--- config.mk ---
export PLATFORM = ihp-sg13g2
export DESIGN_NAME = sid_filter_mc_flat
export DESIGN_NICKNAME = d
export VERILOG_FILES = /design/src/rtl/sid_filter_mc_if.sv /design/src/rtl/sid_filter_mc.sv /design/src/flat_wrapper.sv
export SDC_FILE = /design/constraint.sdc
export NUM_CORES = 2
export LEC_CHECK = 0
export BUFFER_PORTS_ARGS = -buffer_cell sg13g2_buf_2
export CORE_ASPECT_RATIO = 0.75
export CORE_MARGIN = 22
export CORE_UTILIZATION = 50
export DETAILED_ROUTE_END_ITERATION = 8
export PLACE_DENSITY = 0.66
export SLEW_MARGIN = 0
export SYNTH_ARGS = -nofsm -noshare
export SYNTH_HDL_FRONTEND = slang
export SYNTH_SLANG_ARGS = --single-unit
--- constraint.sdc ---
create_clock -name clk -period 23.2 [get_ports clk]
set_input_delay 3.48 -clock clk [delete_from_list [all_inputs] [get_ports clk]]
set_output_delay 3.48 -clock clk [all_outputs]
set_load 0.02 [all_outputs]
--- src/rtl/sid_filter_mc_if.sv ---
// sid_filter_mc_if -- bundle of the request/response signals of sid_filter_mc.
//   start            : one-cycle request to update all channels
//   vi, vd           : per-channel filter input and direct-path sums (signed)
//   w0, q_inv        : per-channel cutoff (signed) and 1/Q (unsigned) coefficients
//   mode, vol        : per-channel LP/BP/HP output select and master volume
//   busy, done       : sequence running / one-cycle completion pulse
//   audio, sat       : per-channel volume-scaled output and sticky clip flag
// master: the block issuing requests; slave: the filter.
interface sid_filter_mc_if #(
   parameter int CHANNELS = 2,
   parameter int DATA_W   = 24,
   parameter int COEF_W   = 16
);
   logic                         start;
   logic [CHANNELS*DATA_W-1:0]   vi;
   logic [CHANNELS*DATA_W-1:0]   vd;
   logic [CHANNELS*COEF_W-1:0]   w0;
   logic [CHANNELS*COEF_W-1:0]   q_inv;
   logic [CHANNELS*3-1:0]        mode;
   logic [CHANNELS*4-1:0]        vol;
   logic                         busy;
   logic                         done;
   logic [CHANNELS*DATA_W-1:0]   audio;
   logic [CHANNELS-1:0]          sat;

   modport master (
      output start, vi, vd, w0, q_inv, mode, vol,
      input  busy, done, audio, sat
   );

   modport slave (
      input  start, vi, vd, w0, q_inv, mode, vol,
      output busy, done, audio, sat
   );
endinterface

--- src/rtl/sid_filter_mc.sv ---
// sid_filter_mc -- multi-channel SID-style state-variable filter sharing one
// multiplier. Each start runs BP, LP, HP and OUT for channel 0, then channel 1,
// and so on; done pulses one cycle after the last OUT.
//   clk  : system clock, rising edge
//   rst  : asynchronous active-high reset
//   bus  : sid_filter_mc_if slave modport (start/busy/done, per-channel
//          inputs, audio and sat outputs)
//
// state | meaning
// ------+-----------------------------------------------------------
// IDLE  | waiting for start; busy low
// BP    | vbp update from old vhp; old vbp saved for LP
// LP    | vlp update from the saved (old) vbp
// HP    | vhp update from new vbp and new vlp
// OUT   | mix, clip and volume-scale into audio; next channel or IDLE
module sid_filter_mc #(
   parameter int CHANNELS = 2,
   parameter int DATA_W   = 24,
   parameter int COEF_W   = 16,
   parameter int W0_FRAC  = 17
) (
   input  logic            clk,
   input  logic            rst,
   sid_filter_mc_if.slave  bus
);

   localparam int SH   = W0_FRAC - (DATA_W - COEF_W);
   // One extra operand bit lets the unsigned q_inv and volume share the
   // signed multiplier without being misread as negative.
   localparam int MW   = COEF_W + 1;
   localparam int PW   = 2 * MW;
   localparam int WW   = ((PW > DATA_W) ? PW : DATA_W) + 4;
   localparam int CH_W = (CHANNELS > 1) ? $clog2(CHANNELS) : 1;

   localparam logic [2:0] S_IDLE = 3'd0;
   localparam logic [2:0] S_BP   = 3'd1;
   localparam logic [2:0] S_LP   = 3'd2;
   localparam logic [2:0] S_HP   = 3'd3;
   localparam logic [2:0] S_OUT  = 3'd4;

   localparam logic signed [WW-1:0] MAX_W  = {{(WW-DATA_W+1){1'b0}}, {(DATA_W-1){1'b1}}};
   localparam logic signed [WW-1:0] MIN_W  = {{(WW-DATA_W+1){1'b1}}, {(DATA_W-1){1'b0}}};
   localparam logic signed [WW-1:0] ZERO_W = '0;

   logic [2:0]              state;
   logic [CH_W-1:0]         ch;
   logic                    done_r;
   logic [CHANNELS-1:0]     sat_r;
   logic signed [DATA_W-1:0] vlp [CHANNELS];
   logic signed [DATA_W-1:0] vbp [CHANNELS];
   logic signed [DATA_W-1:0] vhp [CHANNELS];
   logic signed [DATA_W-1:0] audio_r [CHANNELS];
   logic signed [DATA_W-1:0] vbp_old;

   logic signed [DATA_W-1:0] vi_a [CHANNELS];
   logic signed [DATA_W-1:0] vd_a [CHANNELS];
   logic signed [COEF_W-1:0] w0_a [CHANNELS];
   logic [COEF_W-1:0]        q_a  [CHANNELS];
   logic [2:0]               mode_a [CHANNELS];
   logic [3:0]               vol_a  [CHANNELS];

   always_comb begin
      for (int i = 0; i < CHANNELS; i++) begin
         vi_a[i]   = bus.vi[i*DATA_W +: DATA_W];
         vd_a[i]   = bus.vd[i*DATA_W +: DATA_W];
         w0_a[i]   = bus.w0[i*COEF_W +: COEF_W];
         q_a[i]    = bus.q_inv[i*COEF_W +: COEF_W];
         mode_a[i] = bus.mode[i*3 +: 3];
         vol_a[i]  = bus.vol[i*4 +: 4];
      end
   end

   function automatic logic signed [MW-1:0] hi_op(input logic signed [DATA_W-1:0] x);
      logic signed [COEF_W-1:0] h;
      h = x[DATA_W-1 -: COEF_W];
      return {h[COEF_W-1], h};
   endfunction

   function automatic logic signed [DATA_W-1:0] clamp(input logic signed [WW-1:0] x);
      if (x > MAX_W)      return MAX_W[DATA_W-1:0];
      else if (x < MIN_W) return MIN_W[DATA_W-1:0];
      else                return x[DATA_W-1:0];
   endfunction

   logic signed [WW-1:0]     amix_w, t_lp, t_bp, t_hp, upd_w;
   logic signed [DATA_W-1:0] amix_c, upd_c;
   logic                     amix_clip, upd_clip;
   logic signed [MW-1:0]     op_a, op_b;
   logic signed [PW-1:0]     prod;

   // Evaluated in order: mix first (needs no product), then operands,
   // product, and finally the state update that consumes the product.
   always_comb begin
      t_lp = ZERO_W;
      t_bp = ZERO_W;
      t_hp = ZERO_W;
      if (mode_a[ch][0]) t_lp = WW'(vlp[ch]);
      if (mode_a[ch][1]) t_bp = WW'(vbp[ch]);
      if (mode_a[ch][2]) t_hp = WW'(vhp[ch]);
      amix_w    = WW'(vd_a[ch]) + t_lp + t_bp + t_hp;
      amix_c    = clamp(amix_w);
      amix_clip = (amix_w > MAX_W) || (amix_w < MIN_W);

      op_a = '0;
      op_b = '0;
      case (state)
         S_BP: begin
            op_a = {w0_a[ch][COEF_W-1], w0_a[ch]};
            op_b = hi_op(vhp[ch]);
         end
         S_LP: begin
            op_a = {w0_a[ch][COEF_W-1], w0_a[ch]};
            op_b = hi_op(vbp_old);
         end
         S_HP: begin
            op_a = {1'b0, q_a[ch]};
            op_b = hi_op(vbp[ch]);
         end
         S_OUT: begin
            op_a = MW'({vol_a[ch], 4'b0000});
            op_b = hi_op(amix_c);
         end
         default: ;
      endcase
      prod = op_a * op_b;

      upd_w = ZERO_W;
      case (state)
         S_BP:    upd_w = WW'(vbp[ch]) - WW'(prod >>> SH);
         S_LP:    upd_w = WW'(vlp[ch]) - WW'(prod >>> SH);
         S_HP:    upd_w = WW'(prod) - WW'(vlp[ch]) - WW'(vi_a[ch]);
         default: upd_w = ZERO_W;
      endcase
      upd_c    = clamp(upd_w);
      upd_clip = (upd_w > MAX_W) || (upd_w < MIN_W);
   end

   always_ff @(posedge clk or posedge rst) begin
      if (rst) begin
         state   <= S_IDLE;
         ch      <= '0;
         done_r  <= 1'b0;
         sat_r   <= '0;
         vbp_old <= '0;
         for (int i = 0; i < CHANNELS; i++) begin
            vlp[i]     <= '0;
            vbp[i]     <= '0;
            vhp[i]     <= '0;
            audio_r[i] <= '0;
         end
      end else begin
         done_r <= 1'b0;
         case (state)
            S_IDLE: begin
               if (bus.start) begin
                  state <= S_BP;
                  ch    <= '0;
                  sat_r <= '0;
               end
            end
            S_BP: begin
               vbp_old <= vbp[ch];
               vbp[ch] <= upd_c;
               if (upd_clip) sat_r[ch] <= 1'b1;
               state <= S_LP;
            end
            S_LP: begin
               vlp[ch] <= upd_c;
               if (upd_clip) sat_r[ch] <= 1'b1;
               state <= S_HP;
            end
            S_HP: begin
               vhp[ch] <= upd_c;
               if (upd_clip) sat_r[ch] <= 1'b1;
               state <= S_OUT;
            end
            S_OUT: begin
               audio_r[ch] <= prod[DATA_W-1:0];
               if (amix_clip) sat_r[ch] <= 1'b1;
               if (ch == CH_W'(CHANNELS-1)) begin
                  state  <= S_IDLE;
                  done_r <= 1'b1;
               end else begin
                  ch    <= ch + 1'b1;
                  state <= S_BP;
               end
            end
            default: state <= S_IDLE;
         endcase
      end
   end

   always_comb begin
      bus.audio = '0;
      for (int i = 0; i < CHANNELS; i++) begin
         bus.audio[i*DATA_W +: DATA_W] = audio_r[i];
      end
   end

   assign bus.busy = (state != S_IDLE);
   assign bus.done = done_r;
   assign bus.sat  = sat_r;

endmodule

--- src/flat_wrapper.sv ---
// flat-port wrapper written by rule: the top's interface ports become plain ports
module sid_filter_mc_flat 
#(
   parameter int CHANNELS = 2,
   parameter int DATA_W   = 24,
   parameter int COEF_W   = 16,
   parameter int W0_FRAC  = 17
)
  (clk, rst, bus_start, bus_vi, bus_vd, bus_w0, bus_q_inv, bus_mode, bus_vol, bus_busy, bus_done, bus_audio, bus_sat);
  sid_filter_mc_if #(.CHANNELS(CHANNELS), .DATA_W(DATA_W), .COEF_W(COEF_W)) bus_i ();
  input  logic clk;
  input  logic rst;
  input wire logic [$bits(bus_i.start)-1:0] bus_start;
  input wire logic [$bits(bus_i.vi)-1:0] bus_vi;
  input wire logic [$bits(bus_i.vd)-1:0] bus_vd;
  input wire logic [$bits(bus_i.w0)-1:0] bus_w0;
  input wire logic [$bits(bus_i.q_inv)-1:0] bus_q_inv;
  input wire logic [$bits(bus_i.mode)-1:0] bus_mode;
  input wire logic [$bits(bus_i.vol)-1:0] bus_vol;
  output wire logic [$bits(bus_i.busy)-1:0] bus_busy;
  output wire logic [$bits(bus_i.done)-1:0] bus_done;
  output wire logic [$bits(bus_i.audio)-1:0] bus_audio;
  output wire logic [$bits(bus_i.sat)-1:0] bus_sat;
  assign bus_i.start = bus_start;
  assign bus_i.vi = bus_vi;
  assign bus_i.vd = bus_vd;
  assign bus_i.w0 = bus_w0;
  assign bus_i.q_inv = bus_q_inv;
  assign bus_i.mode = bus_mode;
  assign bus_i.vol = bus_vol;
  assign bus_busy = bus_i.busy;
  assign bus_done = bus_i.done;
  assign bus_audio = bus_i.audio;
  assign bus_sat = bus_i.sat;
  sid_filter_mc #(.CHANNELS(CHANNELS), .DATA_W(DATA_W), .COEF_W(COEF_W), .W0_FRAC(W0_FRAC)) u_core (.clk(clk), .rst(rst), .bus(bus_i));
endmodule
Word-level counts from Yosys, hierarchy flattened:

Cells that the tools add are included.
Widths: inputs -> output; s select.

* register bits: 223
* word-level logic and storage cells: 108
* input bits: 177
* output and inout port bits: 52

* bitwise operators: 2
* magnitude comparators: 8
* mux-type cells: 57
* reductions and logical operators: 12
* $add $sub $neg: 8
* equality and inequality tests: 7
* multipliers: 1

Operators by type and width (number)
* $mux 24: 20
* $bwmux 48: 4
* $mux 38: 3
* $pmux 38 s3: 1
* $mux 16: 6
* $add 38x38->38: 2
* $gt 38x24->1 const B: 2
* $lt 38x24->1 const B: 2
* $pmux 17 s4: 1
* $sub 24x25->26: 2
* $pmux 17 s3: 1
* $add 24x38->38: 1
* $sub 35x24->36: 1
* $sub 34x24->35: 1
* $mul 17x17->34: 1
* $demux 24 s1: 1
* $pmux 3 s5: 1
* $mux 3: 4
* $mux 4: 3
* $eq 3x2->1 const B: 2
* $mux 1: 6
* $mux 2: 3
* $pmux 2 s3: 1
* $reduce_bool 3->1: 2
* other kinds (21): 24

Logic depth before layout (Yosys ltp):

* depth after elaboration: 20
* depth in mapped cells: 82
* gate-level depth less buffers: 50

Worst setup path before layout:

No wires, ideal clock.

* kind: input -> register
* from: input port bus_mode[2]
* to: register u_core.vbp[29] (netlist bit)
* slack: 11.674 ns
* library setup time: 0.126 ns
* stages on the path: 73
* required time: 23.074 ns
* data arrival time: 11.400 ns
* buffers on the path: 23
* cells stage by stage: buf_8 > nand2_1 > mux2_1 > and3_1 > buf_2 > o21ai_1 > buf_4 > a221oi_1 > buf_4 > a21oi_2 > a221oi_1 > buf_2 > a221oi_1 > or4_1 > buf_2 > o21ai_1 > buf_4 > a221oi_1 > (+37 left out) > a22oi_1 > o21ai_1 > buf_8 > nand3b_1 > a221oi_1 > o21ai_1 > and2_1 > a21o_2 > buf_8 > a221oi_1 > a21oi_1 > o21ai_1 > buf_8 > a21oi_2 > nor4_2 > a21o_1 > buf_4 > o21ai_1

* cells in the longest elaborated chain, start to end: 17
* elaborated cells between the ends (all ways): 21
* classes of those cells: 5 x add/sub; 1 x mul; 4 x order compare; 11 x mux

RTL lines
* start, declared: line flat_wrapper.sv:18 `input wire logic [$bits(bus_i.mode)-1:0] bus_mode;`
* $mux 3 (*)
* $mux 3 (implied by the code) (*) (2 in series): line sid_filter_mc.sv:99 `if (mode_a[ch][2]) t_hp = WW'(vhp[ch]);`
* $mux 38 (*): line sid_filter_mc.sv:99
* $add 38x38->38 (*): line sid_filter_mc.sv:100 `amix_w = WW'(vd_a[ch]) + t_lp + t_bp + t_hp;`
* $lt 38x24->1: line sid_filter_mc.sv:81 `else if (x < MIN_W) return MIN_W[DATA_W-1:0];`
* $mux 24: line sid_filter_mc.sv:81
* $mux 24 (*): line sid_filter_mc.sv:80 `if (x > MAX_W) return MAX_W[DATA_W-1:0];`
* $pmux 17 s4 (*): line sid_filter_mc.sv:106 `case (state)`
* $mul 17x17->34 (*): line sid_filter_mc.sv:125 `prod = op_a * op_b;`
* $sub 34x24->35: line sid_filter_mc.sv:131 `S_HP: upd_w = WW'(prod) - WW'(vlp[ch]) - WW'(vi_a[ch]);`
* $sub 35x24->36: line sid_filter_mc.sv:131
* $pmux 38 s3 (*): line sid_filter_mc.sv:128 `case (state)`
* $lt 38x24->1: line sid_filter_mc.sv:81
* $mux 24: line sid_filter_mc.sv:81
* $mux 24 (*): line sid_filter_mc.sv:80
* $bwmux 48 (*): line sid_filter_mc.sv:163 `vbp[ch] <= upd_c;`
* end signal, assigned by index: line sid_filter_mc.sv:163
* end, declared: line sid_filter_mc.sv:50 `logic signed [DATA_W-1:0] vbp [CHANNELS];`

Mark *: on every way between the ends. The rest lies on a longest branch, timed or not. The select of a mux whose other input is x is not followed.
A chain may end at the register's enable or synchronous reset.

Worst setup path after layout:

* from: input port bus_mode[4]
* to: register u_core.vbp[28] (netlist bit)

* cells in the longest elaborated chain, start to end: 18
* elaborated cells between the ends (all ways): 22
* classes of those cells: 6 x add/sub; 1 x mul; 4 x order compare; 11 x mux

RTL lines
* $mux 3 (implied by the code) (*): line sid_filter_mc.sv:98 `if (mode_a[ch][1]) t_bp = WW'(vbp[ch]);`
* $mux 3 (*) (2 in series)
* $mux 38 (*): line sid_filter_mc.sv:98
* $add 38x38->38 (*) (2 in series): line sid_filter_mc.sv:100
* $lt 38x24->1: line sid_filter_mc.sv:81
* $mux 24: line sid_filter_mc.sv:81
* $mux 24 (*): line sid_filter_mc.sv:80
* $pmux 17 s4 (*): line sid_filter_mc.sv:106
* $mul 17x17->34 (*): line sid_filter_mc.sv:125
* $sub 34x24->35: line sid_filter_mc.sv:131
* $sub 35x24->36: line sid_filter_mc.sv:131
* $pmux 38 s3 (*): line sid_filter_mc.sv:128
* $lt 38x24->1: line sid_filter_mc.sv:81
* $mux 24: line sid_filter_mc.sv:81
* $mux 24 (*): line sid_filter_mc.sv:80
* $bwmux 48 (*): line sid_filter_mc.sv:163

Marked as above.

==> results by stage <==
Synthesis:
- The number of different library cells used by synthesis comes to 41.
- The number of nets in the synthesized netlist is 6887.
- After technology mapping, the gate count stands at 6710.
- The prevailing post-synth register cell is sg13g2_dfrbpq_1.
- The post-synthesis sequential area ratio is 13.8%.
- The synthesized area divided by synthesized cell count is 11.4 um^2.
- The warning count from the yosys run is 1.
- The number of synthesized register bits is 215.
- Summing every instance area after synthesis gives 76300 um^2.

Setup path:
- At the worst endpoint, the arrival time is 16130 ps.
- The sort of element at the start of the critical path is an input pin.
- In this design, the stage delay of the slowest critical-path cell is 530 ps.
- The setup slack on the worst flop-to-flop path is 9990 ps.
- The most critical setup path has its startpoint at bus_mode[4].
- The slowest stage of the critical path is the sg13g2_xnor2_1 cell.
- The worst endpoint required time is 23300 ps.
- The sort of element at the end of the critical path is a register.
- In this run the worst path has a maximum fanout of 8.
- The critical path in this run is classified as input pin to register.
- The worst register-to-register path begins at u_core.ch$_DFFE_PP0P_.
- The logic depth of the worst register-to-register path is 59.
- The endpoint of the worst register-to-register path is u_core.vbp[28]$_DFFE_PP0P_.
- The most prevalent standard cell on the critical path is sg13g2_buf_1.

Clocking:
- The number of gates resized after CTS was 0.
- The cts-stage hold buffer count is 0.
- For the worst-skew pair, the clock arrives at the later sink with an insertion delay of 260 ps.
- The root buffer cell chosen for the clock tree is sg13g2_buf_16.
- The clock input transition at the sequential cells of the worst setup and hold paths is 30 ps.
- No sink is reached through more buffers than the 3 on the longest clock path.
- The H-tree generated during clock tree synthesis spans 2 levels.
- The tree built by TritonCTS fans out to 215 sinks.
- The total CTS buffers is 32.
- Once the clock tree was built, the setup fixing pass inserted 0 buffers.
- The TritonCTS clock tree is done.

Floorplan:
- The effective utilization at floorplan is 50.3%.
- The core footprint is 152000 um^2.
- The placement row count is 89.
- The die width is 495 um.
- The die span in y is 382 um.
- The number of well taps is 0.
- The die footprint is 189000 um^2.
- For this design the top-level I/O count stands at 229.

Final layout:
- The net count of the finished layout is 6738.
- Across the whole layout, storage elements account for 10500 um^2.
- The area added between synthesis and finish is -2.53%.
- Counting the fill cells in the layout gives 9516.
- The post-route netlist has 5.11% of its cells at a drive strength greater than 1.
- The number of antenna diodes in the final layout is 0.
- The multi-input combinational cells in the finished layout cover a total of 55700 um^2.

Outcome:
- The flow ran to the end, and the final reports show no timing, DRC or antenna violations.

STA:
- Across all hold checks on the routed design, the worst slack comes to 269 ps.
- The max-slew violation count is 0.
- The final clock skew is 9.60 ps.
- The total count of hold-check failures in the final report is 0.
- Dividing the final minimum period by the clock period gives 69.1%.
- The number of max-fanout violations in the final report is 0.
- Headroom to the max-slew limit came out at 67.4%.
- The upper clock frequency limit is 0.0624 GHz.
- Setup repair after global routing left no endpoint under its margin.
- Setup violations remaining at the end of the flow were counted as 0.
- The slew at the pin closest to its max-slew limit is 818 ps.
- The minimum period implied by the final worst setup slack is 16030 ps.
- Summed over all failing endpoints, the final setup total negative slack is 0 ps.

Min path:
- The hold-critical path depth is 1.
- For hold timing, the worst endpoint is u_core.bus.audio[24]$_DFFE_PP0P_.
- The worst hold-check path type is register to register.
- The start point of the worst hold path is u_core.bus.audio[24]$_DFFE_PP0P_.

Detailed routing:
- The number of vias per cell after detailed routing is 7.08.
- After detailed routing, the average wire length per cell comes to 34.1 um.
- The first detailed-routing pass ran for 5 iterations.
- The iteration-0 DRC count of the detailed router is 3065.
- The post-detailed-route count of antenna-violating nets is 0.
- In the routed design, unresolved DRC markers number 0.
- Summed over all layers, the routed wires come to 224000 um.
- For this block, the via count after detailed routing is 46456.

Global routing:
- The remaining global-route overflow is 0.
- The first global-routing pass estimated 323000 um of wire.
- The number of global-route vias before repair is 44642.
- The maximum number of pins on one net before global-route repair is 9.
- The initial antenna violation count is 0.
- Global routing used 14.5% of the available tracks across all layers.

Place:
- The total of buffers placed on input and output ports is 228.
- The placer congestion estimate is 0.583.
- Detailed placement finished with a half-perimeter wire length of 190000 um.

Run:
- The tool flagged a number of max-cap violations equal to 0.
-- final cells by class --
type | instances | share of cell area [%]
Timing Repair Buffer | 700 | 7.39
Sequential cell | 215 | 14.2
Clock buffer | 33 | 2.01
Clock inverter | 1 | 0.00732
Multi-Input combinational cell | 5407 | 74.9
Inverter | 205 | 1.51
-- placed cells by master (no fill, tap or decap) --
| master | Yosys | layout |
|---|---|---|
| sg13g2_dfrbpq_1 | 215 | 215 |
| sg13g2_and3_2 | 5 | 5 |
| sg13g2_nand3b_1 | 51 | 51 |
| sg13g2_a21oi_1 | 507 | 507 |
| sg13g2_a221oi_1 | 125 | 125 |
| sg13g2_or2_1 | 123 | 123 |
| sg13g2_inv_2 | 2 | 2 |
| sg13g2_a21oi_2 | 14 | 14 |
| sg13g2_a22oi_1 | 258 | 258 |
| sg13g2_nor2b_2 | 5 | 5 |
| sg13g2_nor3_2 | 6 | 6 |
| sg13g2_nor2_2 | 7 | 7 |
| sg13g2_buf_1 | 542 | 472 |
| sg13g2_mux2_1 | 175 | 175 |
| sg13g2_and4_1 | 40 | 40 |
| sg13g2_o21ai_1 | 721 | 721 |
| sg13g2_a21o_1 | 195 | 195 |
| sg13g2_xor2_1 | 193 | 193 |
| sg13g2_or4_1 | 23 | 23 |
| sg13g2_nand2_2 | 22 | 22 |
| sg13g2_nand2b_1 | 136 | 136 |
| sg13g2_xnor2_1 | 584 | 584 |
| sg13g2_nor4_1 | 44 | 44 |
| sg13g2_nor4_2 | 9 | 9 |
| sg13g2_buf_16 | 12 | 33 |
| sg13g2_nand3_1 | 233 | 233 |
| sg13g2_nand2b_2 | 1 | 1 |
| sg13g2_a21o_2 | 2 | 2 |
| sg13g2_or3_1 | 44 | 44 |
| sg13g2_nor2b_1 | 80 | 80 |
| sg13g2_nor2_1 | 522 | 522 |
| sg13g2_and4_2 | 1 | 1 |
| sg13g2_inv_1 | 203 | 204 |
| sg13g2_and2_1 | 189 | 189 |
| sg13g2_nor3_1 | 136 | 136 |
| sg13g2_nand2_1 | 814 | 814 |
| sg13g2_buf_2 | 169 | 228 |
| sg13g2_and3_1 | 32 | 32 |
| sg13g2_nand4_1 | 110 | 110 |
-- Yosys cell counts, types with 51 or more instances --
cell type	count	area share, %
sg13g2_buf_1	542	5.2
sg13g2_nand2b_1	136	1.6
sg13g2_dfrbpq_1	215	14
sg13g2_a21oi_1	507	6.0
sg13g2_or2_1	123	1.5
sg13g2_buf_8	65	2.0
sg13g2_mux2_1	175	4.2
sg13g2_buf_4	95	1.8
sg13g2_inv_1	203	1.4
sg13g2_o21ai_1	721	8.6
sg13g2_nor2_1	522	5.0
sg13g2_nor2b_1	80	0.95
sg13g2_a21o_1	195	3.2
sg13g2_nand3b_1	51	0.85
sg13g2_nand2_1	814	7.7
sg13g2_nand4_1	110	1.6
sg13g2_nor3_1	136	1.6
sg13g2_nand3_1	233	2.8
sg13g2_a22oi_1	258	3.7
sg13g2_xnor2_1	584	11
sg13g2_and2_1	189	2.2
sg13g2_xor2_1	193	3.7
sg13g2_a221oi_1	125	2.4
sg13g2_buf_2	169	2.0
-- critical path, delay by kind of cell --
| family | cells | cell delay [ps] |
|---|---|---|
| XOR/XNOR | 7 | 1820 |
| AO/OA/AOI/OAI | 29 | 5440 |
| multiplexers | 1 | 180 |
| buffers and inverters | 18 | 3640 |
| AND/OR/NAND/NOR | 10 | 1550 |
-- metrics by stage --
stage	util [%]	setup slack, ps	instances	area, um^2
final	49.1	7170	6561	74400
after global routing	49.1	6400	6561	74400
after CTS	49.1	7720	6561	74400
after detailed placement	48.1	7450	6527	72900
after global placement	48.1	7830	6527	72900
after floorplan	-	11670	6710	76300
-- logic make-up (layout without fill, tap and decap cells) --
kind of cell / after synthesis / count (layout) / synth area share (%)
AO/OA/AOI/OAI: 1822 / 1822 / 24.2
multiplexers: 175 / 175 / 4.16
flip-flops: 215 / 215 / 13.8
buffers and inverters: 1088 / 939 / 13.2
XOR/XNOR: 777 / 777 / 14.8
AND/OR/NAND/NOR: 2633 / 2633 / 29.9
-- worst max-delay path by stage --
| stage | cells past startpoint | slack (ps) | endpoint |
|---|---|---|---|
| 3_3_place_gp | 62 | 7830 | u_core.vlp[4]$_DFFE_PP0P_ |
| 4_1_cts | 64 | 7720 | u_core.vbp[28]$_DFFE_PP0P_ |
| 3_5_place_dp | 64 | 7450 | u_core.vbp[28]$_DFFE_PP0P_ |
| 5_1_grt | 64 | 6400 | u_core.vbp[28]$_DFFE_PP0P_ |
| 2_1_floorplan | 73 | 11670 | u_core.vbp[29]$_DFFE_PP0P_ |
| 6_report | 65 | 7170 | u_core.vbp[28]$_DFFE_PP0P_ |
-- sequential cells by signal, summed over array words and instances, names as in the netlist --
signal            flops
u_core.ch             1
u_core.bus.done       1
u_core.bus.sat        2
u_core.state          3
u_core.vbp_old       16
u_core.vbp           48
u_core.vlp           48
u_core.bus.audio     48
u_core.vhp           48
-- per-layer routing --
| metal | routed length [um] | GRT usage [%] |
|---|---|---|
| Metal2 | 85300 | 26.8 |
| Metal4 | 12200 | 0.575 |
| Metal3 | 119000 | 28.7 |
| Metal5 | 7430 | 1.59 |
Power is not shown: default switching activity piles up to over one toggle a cycle in this logic, so the estimate is an artifact.
